### src/rtl/spi_pkg.sv
// Shared SPI definitions for the spi_master / spi_slave pair.
package spi_pkg;

  localparam int SPI_DATA_WIDTH = 8;

  // Mode 0: sclk idles low, data sampled on rising edge, changed on falling edge.
  localparam logic SPI_CPOL = 1'b0;
  localparam logic SPI_CPHA = 1'b0;

  typedef enum logic {
    ST_IDLE   = 1'b0,
    ST_ACTIVE = 1'b1
  } spi_state_e;

endpackage

### src/rtl/spi_sync_edge.sv
// Multi-flop synchronizer for an asynchronous input with rise/fall pulse outputs.
module spi_sync_edge #(
  parameter int STAGES = 2
) (
  input  logic clk,
  input  logic rst_n,
  input  logic d,
  output logic rise,
  output logic fall
);

  logic [STAGES-1:0] sync_q;
  logic              prev_q;

  always_ff @(posedge clk or negedge rst_n) begin
    if (!rst_n) begin
      sync_q <= '0;
      prev_q <= 1'b0;
    end else begin
      sync_q <= {sync_q[STAGES-2:0], d};
      prev_q <= sync_q[STAGES-1];
    end
  end

  assign rise =  sync_q[STAGES-1] & ~prev_q;
  assign fall = ~sync_q[STAGES-1] &  prev_q;

endmodule

### src/rtl/spi_slave.sv
// SPI mode-0 responder: oversampled sclk/cs/mosi, MSB-first shift in/out, word-wrapping frames.
module spi_slave
  import spi_pkg::*;
#(
  parameter int DATA_WIDTH  = SPI_DATA_WIDTH,
  parameter int SYNC_STAGES = 2
) (
  input  logic                  clk,
  input  logic                  rst_n,
  input  logic                  sclk,
  input  logic                  cs,
  input  logic                  mosi,
  output logic                  miso,
  input  logic [DATA_WIDTH-1:0] tx_data,
  output logic [DATA_WIDTH-1:0] rx_data,
  output logic                  rx_valid,
  output logic                  busy
);

  localparam int CNT_W = $clog2(DATA_WIDTH);

  logic sclk_rise, sclk_fall, cs_rise, cs_fall;

  spi_sync_edge #(.STAGES(SYNC_STAGES)) u_sclk_sync (
    .clk(clk), .rst_n(rst_n), .d(sclk), .rise(sclk_rise), .fall(sclk_fall)
  );

  spi_sync_edge #(.STAGES(SYNC_STAGES)) u_cs_sync (
    .clk(clk), .rst_n(rst_n), .d(cs), .rise(cs_rise), .fall(cs_fall)
  );

  // mosi gets the same depth so it lines up with the synchronized sclk edge.
  logic [SYNC_STAGES-1:0] mosi_sync;
  logic                   mosi_s;

  always_ff @(posedge clk or negedge rst_n) begin
    if (!rst_n) mosi_sync <= '0;
    else        mosi_sync <= {mosi_sync[SYNC_STAGES-2:0], mosi};
  end

  assign mosi_s = mosi_sync[SYNC_STAGES-1];

  spi_state_e state_q, state_d;

  always_ff @(posedge clk or negedge rst_n) begin
    if (!rst_n) state_q <= ST_IDLE;
    else        state_q <= state_d;
  end

  always_comb begin
    state_d = state_q;
    case (state_q)
      ST_IDLE:   if (cs_fall) state_d = ST_ACTIVE;
      ST_ACTIVE: if (cs_rise) state_d = ST_IDLE;
      default:   state_d = ST_IDLE;
    endcase
  end

  logic [DATA_WIDTH-1:0] tx_sr, rx_sr, rx_next;
  logic [CNT_W-1:0]      bit_cnt;
  logic                  reload_pend;
  logic                  last_bit;

  assign rx_next  = {rx_sr[DATA_WIDTH-2:0], mosi_s};
  assign last_bit = (bit_cnt == CNT_W'(DATA_WIDTH-1));

  always_ff @(posedge clk or negedge rst_n) begin
    if (!rst_n) begin
      tx_sr       <= '0;
      rx_sr       <= '0;
      rx_data     <= '0;
      rx_valid    <= 1'b0;
      bit_cnt     <= '0;
      reload_pend <= 1'b0;
      miso        <= 1'b0;
    end else begin
      rx_valid <= 1'b0;
      if (state_q == ST_IDLE) begin
        if (cs_fall) begin
          tx_sr       <= tx_data;
          miso        <= tx_data[DATA_WIDTH-1];
          bit_cnt     <= '0;
          reload_pend <= 1'b0;
        end
      end else if (cs_rise) begin
        // Deselect beats any coincident sclk edge; a partial word is dropped.
        miso        <= 1'b0;
        bit_cnt     <= '0;
        reload_pend <= 1'b0;
      end else if (sclk_rise) begin
        rx_sr <= rx_next;
        if (last_bit) begin
          rx_data     <= rx_next;
          rx_valid    <= 1'b1;
          bit_cnt     <= '0;
          reload_pend <= 1'b1;
        end else begin
          bit_cnt <= bit_cnt + CNT_W'(1);
        end
      end else if (sclk_fall) begin
        if (reload_pend) begin
          tx_sr       <= tx_data;
          miso        <= tx_data[DATA_WIDTH-1];
          reload_pend <= 1'b0;
        end else begin
          tx_sr <= tx_sr << 1;
          miso  <= tx_sr[DATA_WIDTH-2];
        end
      end
    end
  end

  assign busy = (state_q == ST_ACTIVE);

endmodule

### config.mk
export PLATFORM = asap7
export DESIGN_NAME = spi_slave
export DESIGN_NICKNAME = d
export VERILOG_FILES = /design/src/rtl/spi_pkg.sv /design/src/rtl/spi_sync_edge.sv /design/src/rtl/spi_slave.sv
export SDC_FILE = /design/constraint.sdc
export NUM_CORES = 1
export LEC_CHECK = 0
export BUFFER_PORTS_ARGS = -buffer_cell BUFx2_ASAP7_75t_R
export CAP_MARGIN = 10
export CORE_ASPECT_RATIO = 0.6
export CORE_UTILIZATION = 38
export CORNER = WC
export DETAILED_ROUTE_END_ITERATION = 16
export MAX_ROUTING_LAYER = M5
export PLACE_DENSITY = 0.54
export SYNTH_ARGS = -nofsm -noshare
export SYNTH_HDL_FRONTEND = slang
export SYNTH_HIERARCHICAL = 1
export SYNTH_MINIMUM_KEEP_SIZE = 0
export SYNTH_SLANG_ARGS = --single-unit
### constraint.sdc
# times in ps, capacitances in fF
create_clock -name clk -period 430 [get_ports clk]
set_input_delay 21.5 -clock clk [delete_from_list [all_inputs] [get_ports clk]]
set_output_delay 21.5 -clock clk [all_outputs]
set_load 5 [all_outputs]
==> metrics.cfg, run 1 <==
[yosys]
ys_warn_count = 34
synth-seq-cells = 37
synthCells = 167
ys_seq_area_share_pct = 55.6
synthTopCellsByArea = DFFASRHQNx1 (56%), AO21x1 (6.2%), AND3x1 (5.2%)
ys_top_cells_by_count = DFFASRHQNx1 (37), INVx1 (26), AO21x1 (18), AND3x1 (15), NAND2x1 (13)
synth_top_area_share_pct = 55.6
synth.distinct_cells = 25
yosys.area.top_type = DFFASRHQNx1
synth.most_common_cell = DFFASRHQNx1
synth-async-reset-ratio_pct = 100
synth-main-ff-cell = DFFASRHQNx1
syn_area_um2 = 25.2
syn_area_per_cell_um2 = 0.151

[critical_path]
reg2reg_depth = 7
cp_slowest_cell = DFFASRHQNx1
cp_max_fo = 11
crit_chain = INVx4, AND2x4, INVx1, AO32x1, BUFx3, NOR2x1, AO21x1
r2r-start = u_sclk_sync/sync_q[1]$_DFF_PN0_
r2r_slack_ps = 28
worst-setup-path-type = reg -> reg
worstSetupEndpointType = flip-flop
rr_endpoint = tx_sr[5]$_DFFE_PN0P_
start_kind = flip-flop
cp_data_required_time_ps = 480
arrival_ps = 453
worst_path_largest_cell_delay_ps = 113

[final_layout]
drive_above_1_share_pct = 29.5
nNetsFinal = 257
syn_to_final_growth_pct = 22.7
diodes = 0

[routing]
drtAntennaViolNets = 0
drcViolationCount = 0
route.vias.total = 1650
wl_per_cell_um = 1.32
drt_iter0_markers = 50
first_pass_iters = 2
wl_m3_um = 158
wl_m2_um = 185
wl_m4_um = 22
via_per_inst = 5.69
totalWireLength_um = 383

[timing]
tightest_slew_ps = 254
fin_crit_sh_pct = 93.6
tns_ps = 0
slew_headroom_pct = 20.6
rsz0062_at_grt = false
setup_viol = 0
slew_violations = 0
hold_violations = 0
min_period_ps = 402
fmax_mhz = 2490
fin_skew_ps = 7.80

[pwr]
max-vdd-ir-drop_v = 0.00361
p_int_mw = 0.127
power_frac_comb_pct = 26.9
p_leak_nw = 288
swShare_pct = 34.3
p_sw_mw = 0.0664
p_seq_share_pct = 51.3
p_clk_share_pct = 21.7
powerDensity_nw_per_um2 = 6260
finalPower_mw = 0.194

[worst_hold_path]
hold_path.class = in -> reg
min_from = tx_data[7]
hold_end = miso$_DFFE_PN0P_
whs_path_depth = 4

[grt]
grt_pass1_wl_um = 642
grt_remaining_overflow = 0
globalRouteTotalUtil_pct = 6.36
grt_max_degree = 38
grt_pass1_vias = 1461

[clock_tree]
ctsHoldBuffers = 17
cts_buffer_depth = 2
clk_latency_ps = 78
clk_pin_slew_ps = 52
h-tree-depth = 2
postCtsSetupRepairBufs = 0
cts_resized = 0
numCtsBuffers = 5
cts_tree = done
clock-sinks = 37
cts_root_buf = BUFx2

[floorplan]
core_um2 = 65.1
die_w_um = 12.5
die_h_um = 8.31
dieArea_um2 = 104
initial_core_util_pct = 38.8
placementRows = 23
io_pins = 24

[run_status]
outcome = finished, final reports clean

[place]
gp_congestion = 0.558
dpl.hpwl_um = 276
io_buffers = 23

[flow_run]
drv_cap = 0

## worst max-delay path: cells and delay by family, from the launching register on
family	cells	cell delay, ps
buf+inv	3	103
compound gates	2	95
simple gates	2	62
flops	1	113
## cells by family after synthesis
family          synth area share [%]
simple gates                    17.7
compound gates                  15.9
buf+inv                         9.71
flops                           55.6
other cells                    0.520
xor+xnor                       0.635
## worst max path at each step
stage	startpoint	cells past startpoint	end
3_5_place_dp	u_sclk_sync/sync_q[1]$_DFF_PN0_	7	tx_sr[1]$_DFFE_PN0P_
6_report	u_sclk_sync/sync_q[1]$_DFF_PN0_	7	tx_sr[5]$_DFFE_PN0P_
5_1_grt	u_sclk_sync/sync_q[1]$_DFF_PN0_	7	tx_sr[5]$_DFFE_PN0P_
2_1_floorplan	u_sclk_sync/sync_q[1]$_DFF_PN0_	9	tx_sr[0]$_DFFE_PN0P_
3_3_place_gp	u_sclk_sync/sync_q[1]$_DFF_PN0_	7	tx_sr[1]$_DFFE_PN0P_
4_1_cts	u_sclk_sync/sync_q[1]$_DFF_PN0_	7	tx_sr[5]$_DFFE_PN0P_
## state kept, by name, summed over array words and instances, names as in the netlist, 2 cells and up
name                cells
rx_data                 8
rx_sr                   7
tx_sr                   7
bit_cnt                 3
mosi_sync               2
u_cs_sync/sync_q        2
u_sclk_sync/sync_q      2
## power by group through the flow
stage          logic [mW]  clock network [mW]  registers (mW)
2_1_floorplan      0.0452                   0          0.0993
3_3_place_gp       0.0501                   0           0.102
3_5_place_dp       0.0502                   0           0.102
4_1_cts            0.0523              0.0430          0.0996
5_1_grt            0.0551              0.0455           0.101
6_report           0.0522              0.0421          0.0994
## metal layers
metal	global-route usage, %	share of wire [%]	vias to the layer above
M1	-	-	641
M3	7.35	41	63
M4	2.01	5.7	24
M2	13.3	48	922
M6	-	0	0
M7	-	0	-
M5	1.82	4.7	0
## stage by stage
stage               instance area (um^2)  hold slack, ps  setup WS, ps  cells  util, %
finish                              31.0            3.45          27.6    290     47.6
global route                        31.0            1.15          14.1    290     47.6
CTS                                 31.0            1.73          25.8    290     47.6
detailed placement                  29.1            28.4          34.8    266     44.7
global placement                    29.1            28.4          37.3    266     44.7
floorplan                           26.7           -6.75          25.2    201        -
## layout make-up
cell class              instances  area (um^2)
tie cells                      37         1.62
multi-input cells              89         8.63
fillers                       366         34.1
inverters                      29         1.43
flip-flops and latches         37         14.0
clock buffers                   6        0.539
well taps                      46         1.34
repair buffers                 45         3.30
clock inverters                 1       0.0875
## cells in the final DEF, fill, tap and decap left out
master	count
OA21x2	9
INVx6	1
NOR2x1	12
BUFx3	1
OAI21x1	1
TIEHIx1	37
OR3x1	1
AO21x1	18
INVx1	26
DFFASRHQNx1	37
AND2x2	1
NAND2x2	1
INVx4	3
AND3x1	15
OR4x2	1
AND2x4	2
XNOR2x2	1
BUFx2	49
AOI21x1	8
NAND2x1	13
NOR2x2	1
OR2x2	1
AO32x1	4
BUFx8	1
Note: power is estimated with default switching activity, not from simulation.
==> run 2, diff against run 1 <==
Settings changed: CORE_MARGIN set to 1, CORE_UTILIZATION 38 to 51, GPL_TIMING_DRIVEN set to 0, PLACE_DENSITY 0.54 to 0.69.
==> run 2 against run 1 <==
Net effect: sequential cell count is the same; largest power group unchanged; critical path depth is 2 higher; worst hold slack lost 1.1 ps; utilization increased by 22 points.
==> metrics.cfg, run 2 (same netlist as run 1, synthesis figures left out) <==
[run_status]
outcome = finished, final reports clean  ; unchanged

[timing]
tightest_slew_ps = 243  ; was 254 ps
fin_skew_ps = 8.69  ; was 7.80 ps
worst_slack_ps = 10.7  ; was 27.6 ps
tns_ps = 0  ; unchanged
rsz0062_at_grt = false  ; unchanged
min_period_ps = 419  ; was 402 ps
hold_violations = 0  ; unchanged
setup_viol = 0  ; unchanged
slew_violations = 0  ; unchanged
holdWs_ps = 2.31  ; was 3.45 ps
slew_headroom_pct = 23.9  ; was 20.6%
fin_crit_sh_pct = 97.5  ; was 93.6%
fmax_mhz = 2390  ; was 2490 MHz

[routing]
route.vias.total = 1697  ; was 1650
totalWireLength_um = 404  ; was 383 um
wl_per_cell_um = 1.37  ; was 1.32 um
drcViolationCount = 0  ; unchanged
drt_iter0_markers = 15  ; was 50
drtAntennaViolNets = 0  ; unchanged
via_per_inst = 5.77  ; was 5.69
first_pass_iters = 2  ; unchanged

[grt]
use_m2_pct = 15.2  ; was 13.3%
grt-busiest-layer = M2  ; unchanged
globalRouteTotalUtil_pct = 8.39  ; was 6.36%
grt.m4_usage_pct = 2.67  ; was 2.01%
grt_pass1_vias = 1639  ; was 1461
grt_remaining_overflow = 0  ; unchanged
use_m3_pct = 11.9  ; was 7.35%
grt_max_degree = 38  ; unchanged
grt_pass1_wl_um = 705  ; was 642 um

[final_layout]
utilization_pct = 69.3  ; was 47.6%
top_regs = rx_data (8), rx_sr (7), tx_sr (7)  ; unchanged
fill_cells = 255  ; was 366
regMostFlops = rx_data  ; unchanged
drive_above_1_share_pct = 33.2  ; was 29.5%
final_common_cell = BUFx2  ; unchanged
largest_reg_flops = 8  ; unchanged
syn_to_final_growth_pct = 27.0  ; was 22.7%
diodes = 0  ; unchanged
layout_common_cells = BUFx2 (55), DFFASRHQNx1 (37), TIEHIx1 (37), INVx1 (25), AO21x1 (18)  ; was BUFx2 (49), DFFASRHQNx1 (37), TIEHIx1 (37), INVx1 (26), AO21x1 (18)
final_cell_area_um2 = 32.0  ; was 31.0 um^2
nNetsFinal = 268  ; was 257
layout.cells.non_filler = 294  ; was 290

[clock_tree]
numCtsBuffers = 5  ; unchanged
h-tree-depth = 2  ; unchanged
cts_tree = done  ; unchanged
clk_pin_slew_ps = 56  ; was 52 ps
clock-sinks = 37  ; unchanged
cts_root_buf = BUFx2  ; unchanged
cts_buffer_depth = 2  ; unchanged
clk_latency_ps = 79  ; was 78 ps

[critical_path]
start_kind = flip-flop  ; unchanged
cp_max_fo = 10  ; was 11
r2r-start = u_cs_sync/sync_q[1]$_DFF_PN0_  ; was u_sclk_sync/sync_q[1]$_DFF_PN0_
arrival_ps = 470  ; was 453 ps
cp_data_required_time_ps = 481  ; was 480 ps
worst-setup-path-type = reg -> reg  ; unchanged
worstSetupEndpointType = flip-flop  ; unchanged
critPathLaunch = u_cs_sync/sync_q[1]$_DFF_PN0_  ; was u_sclk_sync/sync_q[1]$_DFF_PN0_

[floorplan]
io_pins = 24  ; unchanged
die_w_um = 11.1  ; was 12.5 um
core_um2 = 46.3  ; was 65.1 um^2
placementRows = 19  ; was 23
die_h_um = 7.45  ; was 8.31 um
initial_core_util_pct = 54.6  ; was 38.8%
dieArea_um2 = 82.5  ; was 104 um^2

[place]
pre_cts_slack_ps = 0.890  ; was 34.8 ps
placed_cells = 262  ; was 266
gp_congestion = 0.594  ; was 0.558
place_area_um2 = 29.5  ; was 29.1 um^2
io_buffers = 23  ; unchanged
dpl.hpwl_um = 286  ; was 276 um

[flow_run]
drv_cap = 0  ; unchanged

[pwr]
max-vdd-ir-drop_v = 0.00249  ; was 0.00361 V
powerDensity_nw_per_um2 = 6240  ; was 6260 nW/um^2
finalPower_mw = 0.200  ; was 0.194 mW
p_leak_nw = 325  ; was 288 nW

[worst_hold_path]
hold_path.class = in -> async  ; was in -> reg

[run 2: what timing repair did]
item | CTS | global route
endpoints found under the hold margin | 48 | 0
setup buffers | 0 | 6
endpoints found under the setup margin | 3 | 12
pin swaps | 0 | 2
hold buffers | 18 | 0
resized for setup | 1 | 3
[run 2: critical path, stage by stage, from the launching register on]
cell	delay, ps
DFFASRHQNx1	114
INVx4	21
AND2x4	37
NOR2x2	22
BUFx6f	35
AO32x1	48
BUFx3	37
BUFx6f	36
NOR2x1	17
AO21x1	26
[run 2: worst paths after layout]
kind | slack, ps | end | depth (start not counted)
setup reg to reg | 11 | tx_sr[5]$_DFFE_PN0P_ | 9
min in group clk | 12 | u_sclk_sync/sync_q[0]$_DFF_PN0_ | 4
setup / recovery | 11 | tx_sr[5]$_DFFE_PN0P_ | 9
hold / removal | 2 | rx_data[2]$_DFFE_PN0P_ | 2
max in group asynchronous | 365 | tx_sr[5]$_DFFE_PN0P_ | 2
hold reg to reg | 65 | u_sclk_sync/sync_q[1]$_DFF_PN0_ | 1
[run 2: layer usage]
layer | share of wire [%] | routed length (um) | vias to the layer above
M5 | 3.7 | 15 | 0
M7 | 0 | 0 | -
M3 | 46 | 186 | 77
M1 | - | - | 664
M2 | 43 | 173 | 935
M6 | 0 | 0 | 0
M4 | 6.9 | 28 | 21
[run 2: area by class of cell]
type | count | area (um^2) | share of cell area [%]
plain buffers | 9 | 1.09 | 3.41
clock buffers | 6 | 0.539 | 1.68
clock inverters | 2 | 0.160 | 0.500
inverters | 29 | 1.44 | 4.50
multi-input cells | 89 | 8.63 | 26.9
flip-flops and latches | 37 | 14.0 | 43.8
well taps | 38 | 1.11 | 3.46
tie cells | 37 | 1.62 | 5.05
repair buffers | 47 | 3.43 | 10.7
[run 2: where the power goes]
| part | leakage (nW) | internal (mW) | switching (mW) |
|---|---|---|---|
| clock network | 10.5 | 0.0172 | 0.0268 |
| registers | 83.4 | 0.0848 | 0.0141 |
| logic | 231 | 0.0289 | 0.0277 |
| total | 325 | 0.131 | 0.0687 |
==> run 3, diff against run 2 <==
Settings changed: ABC_AREA set to 1, SYNTH_HIERARCHICAL 1 to unset, SYNTH_MINIMUM_KEEP_SIZE 0 to unset.
==> run 3 against run 2 <==
Net effect: routed wire length up 6.9%; die area up 4.4%; critical path depth down 3; register-to-register slack better by 65 ps; count of clock-buffer cells in the layout grew 1; total power is 5.9% lower; largest power group unchanged; highest routed layer unchanged.
==> metrics.cfg, run 3 <==
[routing]
drcViolationCount = 0  ; unchanged
drt_iter0_markers = 64  ; was 15
route.vias.total = 1741  ; was 1697
wl_per_cell_um = 1.46  ; was 1.37 um
drtAntennaViolNets = 0  ; unchanged
wl_m2_um = 180  ; was 173 um
via_per_inst = 5.90  ; was 5.77
wl_m4_um = 34  ; was 28 um
first_pass_iters = 2  ; unchanged
wl_m3_um = 199  ; was 186 um
totalWireLength_um = 432  ; was 404 um
top_layer = M5  ; unchanged

[clock_tree]
cts_buffer_depth = 2  ; unchanged
cts_resized = 0  ; was 1
h-tree-depth = 2  ; unchanged
cts_tree = done  ; unchanged
numCtsBuffers = 5  ; unchanged
clk_pin_slew_ps = 51  ; was 56 ps
clock-sinks = 37  ; unchanged
cts_root_buf = BUFx2  ; unchanged
clk_latency_ps = 79  ; about the same

[yosys]
synth-async-reset-ratio_pct = 100  ; unchanged
ys_top_cells_by_count = OAI21x1 (52), DFFASRHQNx1 (37), INVx1 (27), AO21x1 (14), NAND2x1 (8)  ; was DFFASRHQNx1 (37), INVx1 (26), AO21x1 (18), AND3x1 (15), NAND2x1 (13)
yosys.area.top_type = DFFASRHQNx1  ; unchanged
syn_area_um2 = 26.7  ; was 25.2 um^2
synth.distinct_cells = 21  ; was 25
synthCells = 169  ; was 167
synth_top_area_share_pct = 52.6  ; was 55.6%
synth.most_common_cell = OAI21x1  ; was DFFASRHQNx1
ys_warn_count = 1  ; was 34
synthTopCellsByArea = DFFASRHQNx1 (53%), OAI21x1 (23%), AO21x1 (4.6%)  ; was DFFASRHQNx1 (56%), AO21x1 (6.2%), AND3x1 (5.2%)
syn_area_per_cell_um2 = 0.158  ; was 0.151 um^2
ys_seq_area_share_pct = 52.6  ; was 55.6%
synth-main-ff-cell = DFFASRHQNx1  ; unchanged
synth-seq-cells = 37  ; unchanged

[floorplan]
dieArea_um2 = 86.2  ; was 82.5 um^2
initial_core_util_pct = 53.2  ; was 54.6%
placementRows = 20  ; was 19
die_h_um = 7.60  ; was 7.45 um
die_w_um = 11.3  ; was 11.1 um
core_um2 = 50.2  ; was 46.3 um^2
io_pins = 24  ; unchanged

[timing]
holdWs_ps = 6.02  ; was 2.31 ps
rsz0062_at_grt = false  ; unchanged
fmax_mhz = 2830  ; was 2390 MHz
hold_violations = 0  ; unchanged
worst_slack_ps = 76.2  ; was 10.7 ps
min_period_ps = 354  ; was 419 ps
slew_headroom_pct = 23.9  ; about the same
setup_viol = 0  ; unchanged
tns_ps = 0  ; unchanged
fin_crit_sh_pct = 82.3  ; was 97.5%
fin_skew_ps = 7.78  ; was 8.69 ps
tightest_slew_ps = 244  ; was 243 ps
slew_violations = 0  ; unchanged

[critical_path]
cp_max_fo = 10  ; unchanged
worstSetupEndpointType = flip-flop  ; unchanged
crit_chain = INVx2, NOR2x1, BUFx3, OAI21x1, NAND2x1, OAI21x1  ; was INVx4, AND2x4, NOR2x2, BUFx6f, AO32x1, BUFx3, BUFx6f, NOR2x1, AO21x1
start_kind = flip-flop  ; unchanged
worst_path_largest_cell_delay_ps = 112  ; was 114 ps
path_buf_inv = 2  ; was 4
cp_data_required_time_ps = 476  ; was 481 ps
arrival_ps = 399  ; was 470 ps
worst-setup-path-type = reg -> reg  ; unchanged
cp_slowest_cell = DFFASRHQNx1  ; unchanged
cpMostUsedCell = OAI21x1  ; was BUFx6f
path_delay_family = flip-flops  ; was buffers and inverters

[final_layout]
largest_reg_flops = 8  ; unchanged
layout.cells.non_filler = 295  ; was 294
drive_above_1_share_pct = 27.1  ; was 33.2%
nNetsFinal = 267  ; was 268
utilization_pct = 66.1  ; was 69.3%
top_regs = rx_data (8), rx_sr (7), tx_sr (7)  ; unchanged
seqCellArea_um2 = 14.0  ; unchanged
fill_cells = 275  ; was 255
syn_to_final_growth_pct = 24.3  ; was 27.0%
multi_input_area_um2 = 10.4  ; was 8.63 um^2
final_common_cell = OAI21x1  ; was BUFx2
final_cell_area_um2 = 33.2  ; was 32.0 um^2
diodes = 0  ; unchanged
layout_common_cells = OAI21x1 (52), BUFx2 (49), DFFASRHQNx1 (37), TIEHIx1 (37), INVx1 (27)  ; was BUFx2 (55), DFFASRHQNx1 (37), TIEHIx1 (37), INVx1 (25), AO21x1 (18)
regMostFlops = rx_data  ; unchanged

[grt]
grt_max_degree = 38  ; unchanged
grt_pass1_wl_um = 746  ; was 705 um
globalRouteTotalUtil_pct = 9.05  ; was 8.39%
grt_pass1_vias = 1662  ; was 1639
grt_remaining_overflow = 0  ; unchanged

[pwr]
p_leak_nw = 310  ; was 325 nW
max-vdd-ir-drop_v = 0.00244  ; was 0.00249 V
powerDensity_nw_per_um2 = 5670  ; was 6240 nW/um^2
finalPower_mw = 0.188  ; was 0.200 mW

[run_status]
outcome = finished, final reports clean  ; unchanged

[flow_run]
drv_cap = 0  ; unchanged

[place]
dpl.hpwl_um = 323  ; was 286 um
pre_cts_slack_ps = 82.2  ; was 0.890 ps
gp_congestion = 0.542  ; was 0.594
place_area_um2 = 31.1  ; was 29.5 um^2
placed_cells = 268  ; was 262
io_buffers = 23  ; unchanged

[worst_hold_path]
hold_path.class = in -> async  ; unchanged

-- run 3: what timing repair did --
action	4_1_cts	5_1_grt
hold endpoints to repair	48	0
hold buffers	19	0
setup buffers	0	0
-- run 3: cell type report --
type / instances / share of cell area [%]
clock buffers: 7 / 1.85
clock inverters: 1 / 0.220
flip-flops and latches: 37 / 42.3
tie cells: 37 / 4.88
multi-input cells: 94 / 31.2
well taps: 40 / 3.52
inverters: 31 / 4.40
repair buffers: 42 / 9.23
plain buffers: 6 / 2.42
-- run 3: report_power, final --
part / internal (mW) / switching [mW] / leakage (nW)
Combinational: 0.0239 / 0.0336 / 221
Sequential: 0.0759 / 0.0109 / 79.3
Clock: 0.0179 / 0.0256 / 10.0
Total: 0.118 / 0.0700 / 310
-- run 3: metal layers --
metal / vias up / track usage (%)
M1: 674 / -
M2: 972 / 16.6
M3: 73 / 12.5
M4: 22 / 2.68
M5: 0 / 2.69
M6: 0 / -
M7: - / -
-- run 3: logic make-up after synthesis --
kind of cell,after synthesis,synth area share (%)
XOR/XNOR,1,0.601
AO/OA/AOI/OAI,70,29.1
AND/OR/NAND/NOR,22,8.63
buffers and inverters,37,8.47
flip-flops,37,52.6
adder cells (fa/ha/maj),1,0.492
other,1,0.164
-- run 3: worst paths after layout --
kind,cells after the start,slack (ps),startpoint,to
worst min-delay path,2,6,rst_n,mosi_sync[1]$_DFF_PN0_
max in group asynchronous,2,368,rst_n,tx_sr[4]$_DFFE_PN0P_
worst max-delay path,6,76,u_sclk_sync.prev_q$_DFF_PN0_,bit_cnt[1]$_DFFE_PN0P_
worst min register to register,1,62,u_sclk_sync.sync_q[0]$_DFF_PN0_,u_sclk_sync.sync_q[1]$_DFF_PN0_
worst max register to register,6,76,u_sclk_sync.prev_q$_DFF_PN0_,bit_cnt[1]$_DFFE_PN0P_
min in group clk,5,13,tx_data[2],tx_sr[2]$_DFFE_PN0P_
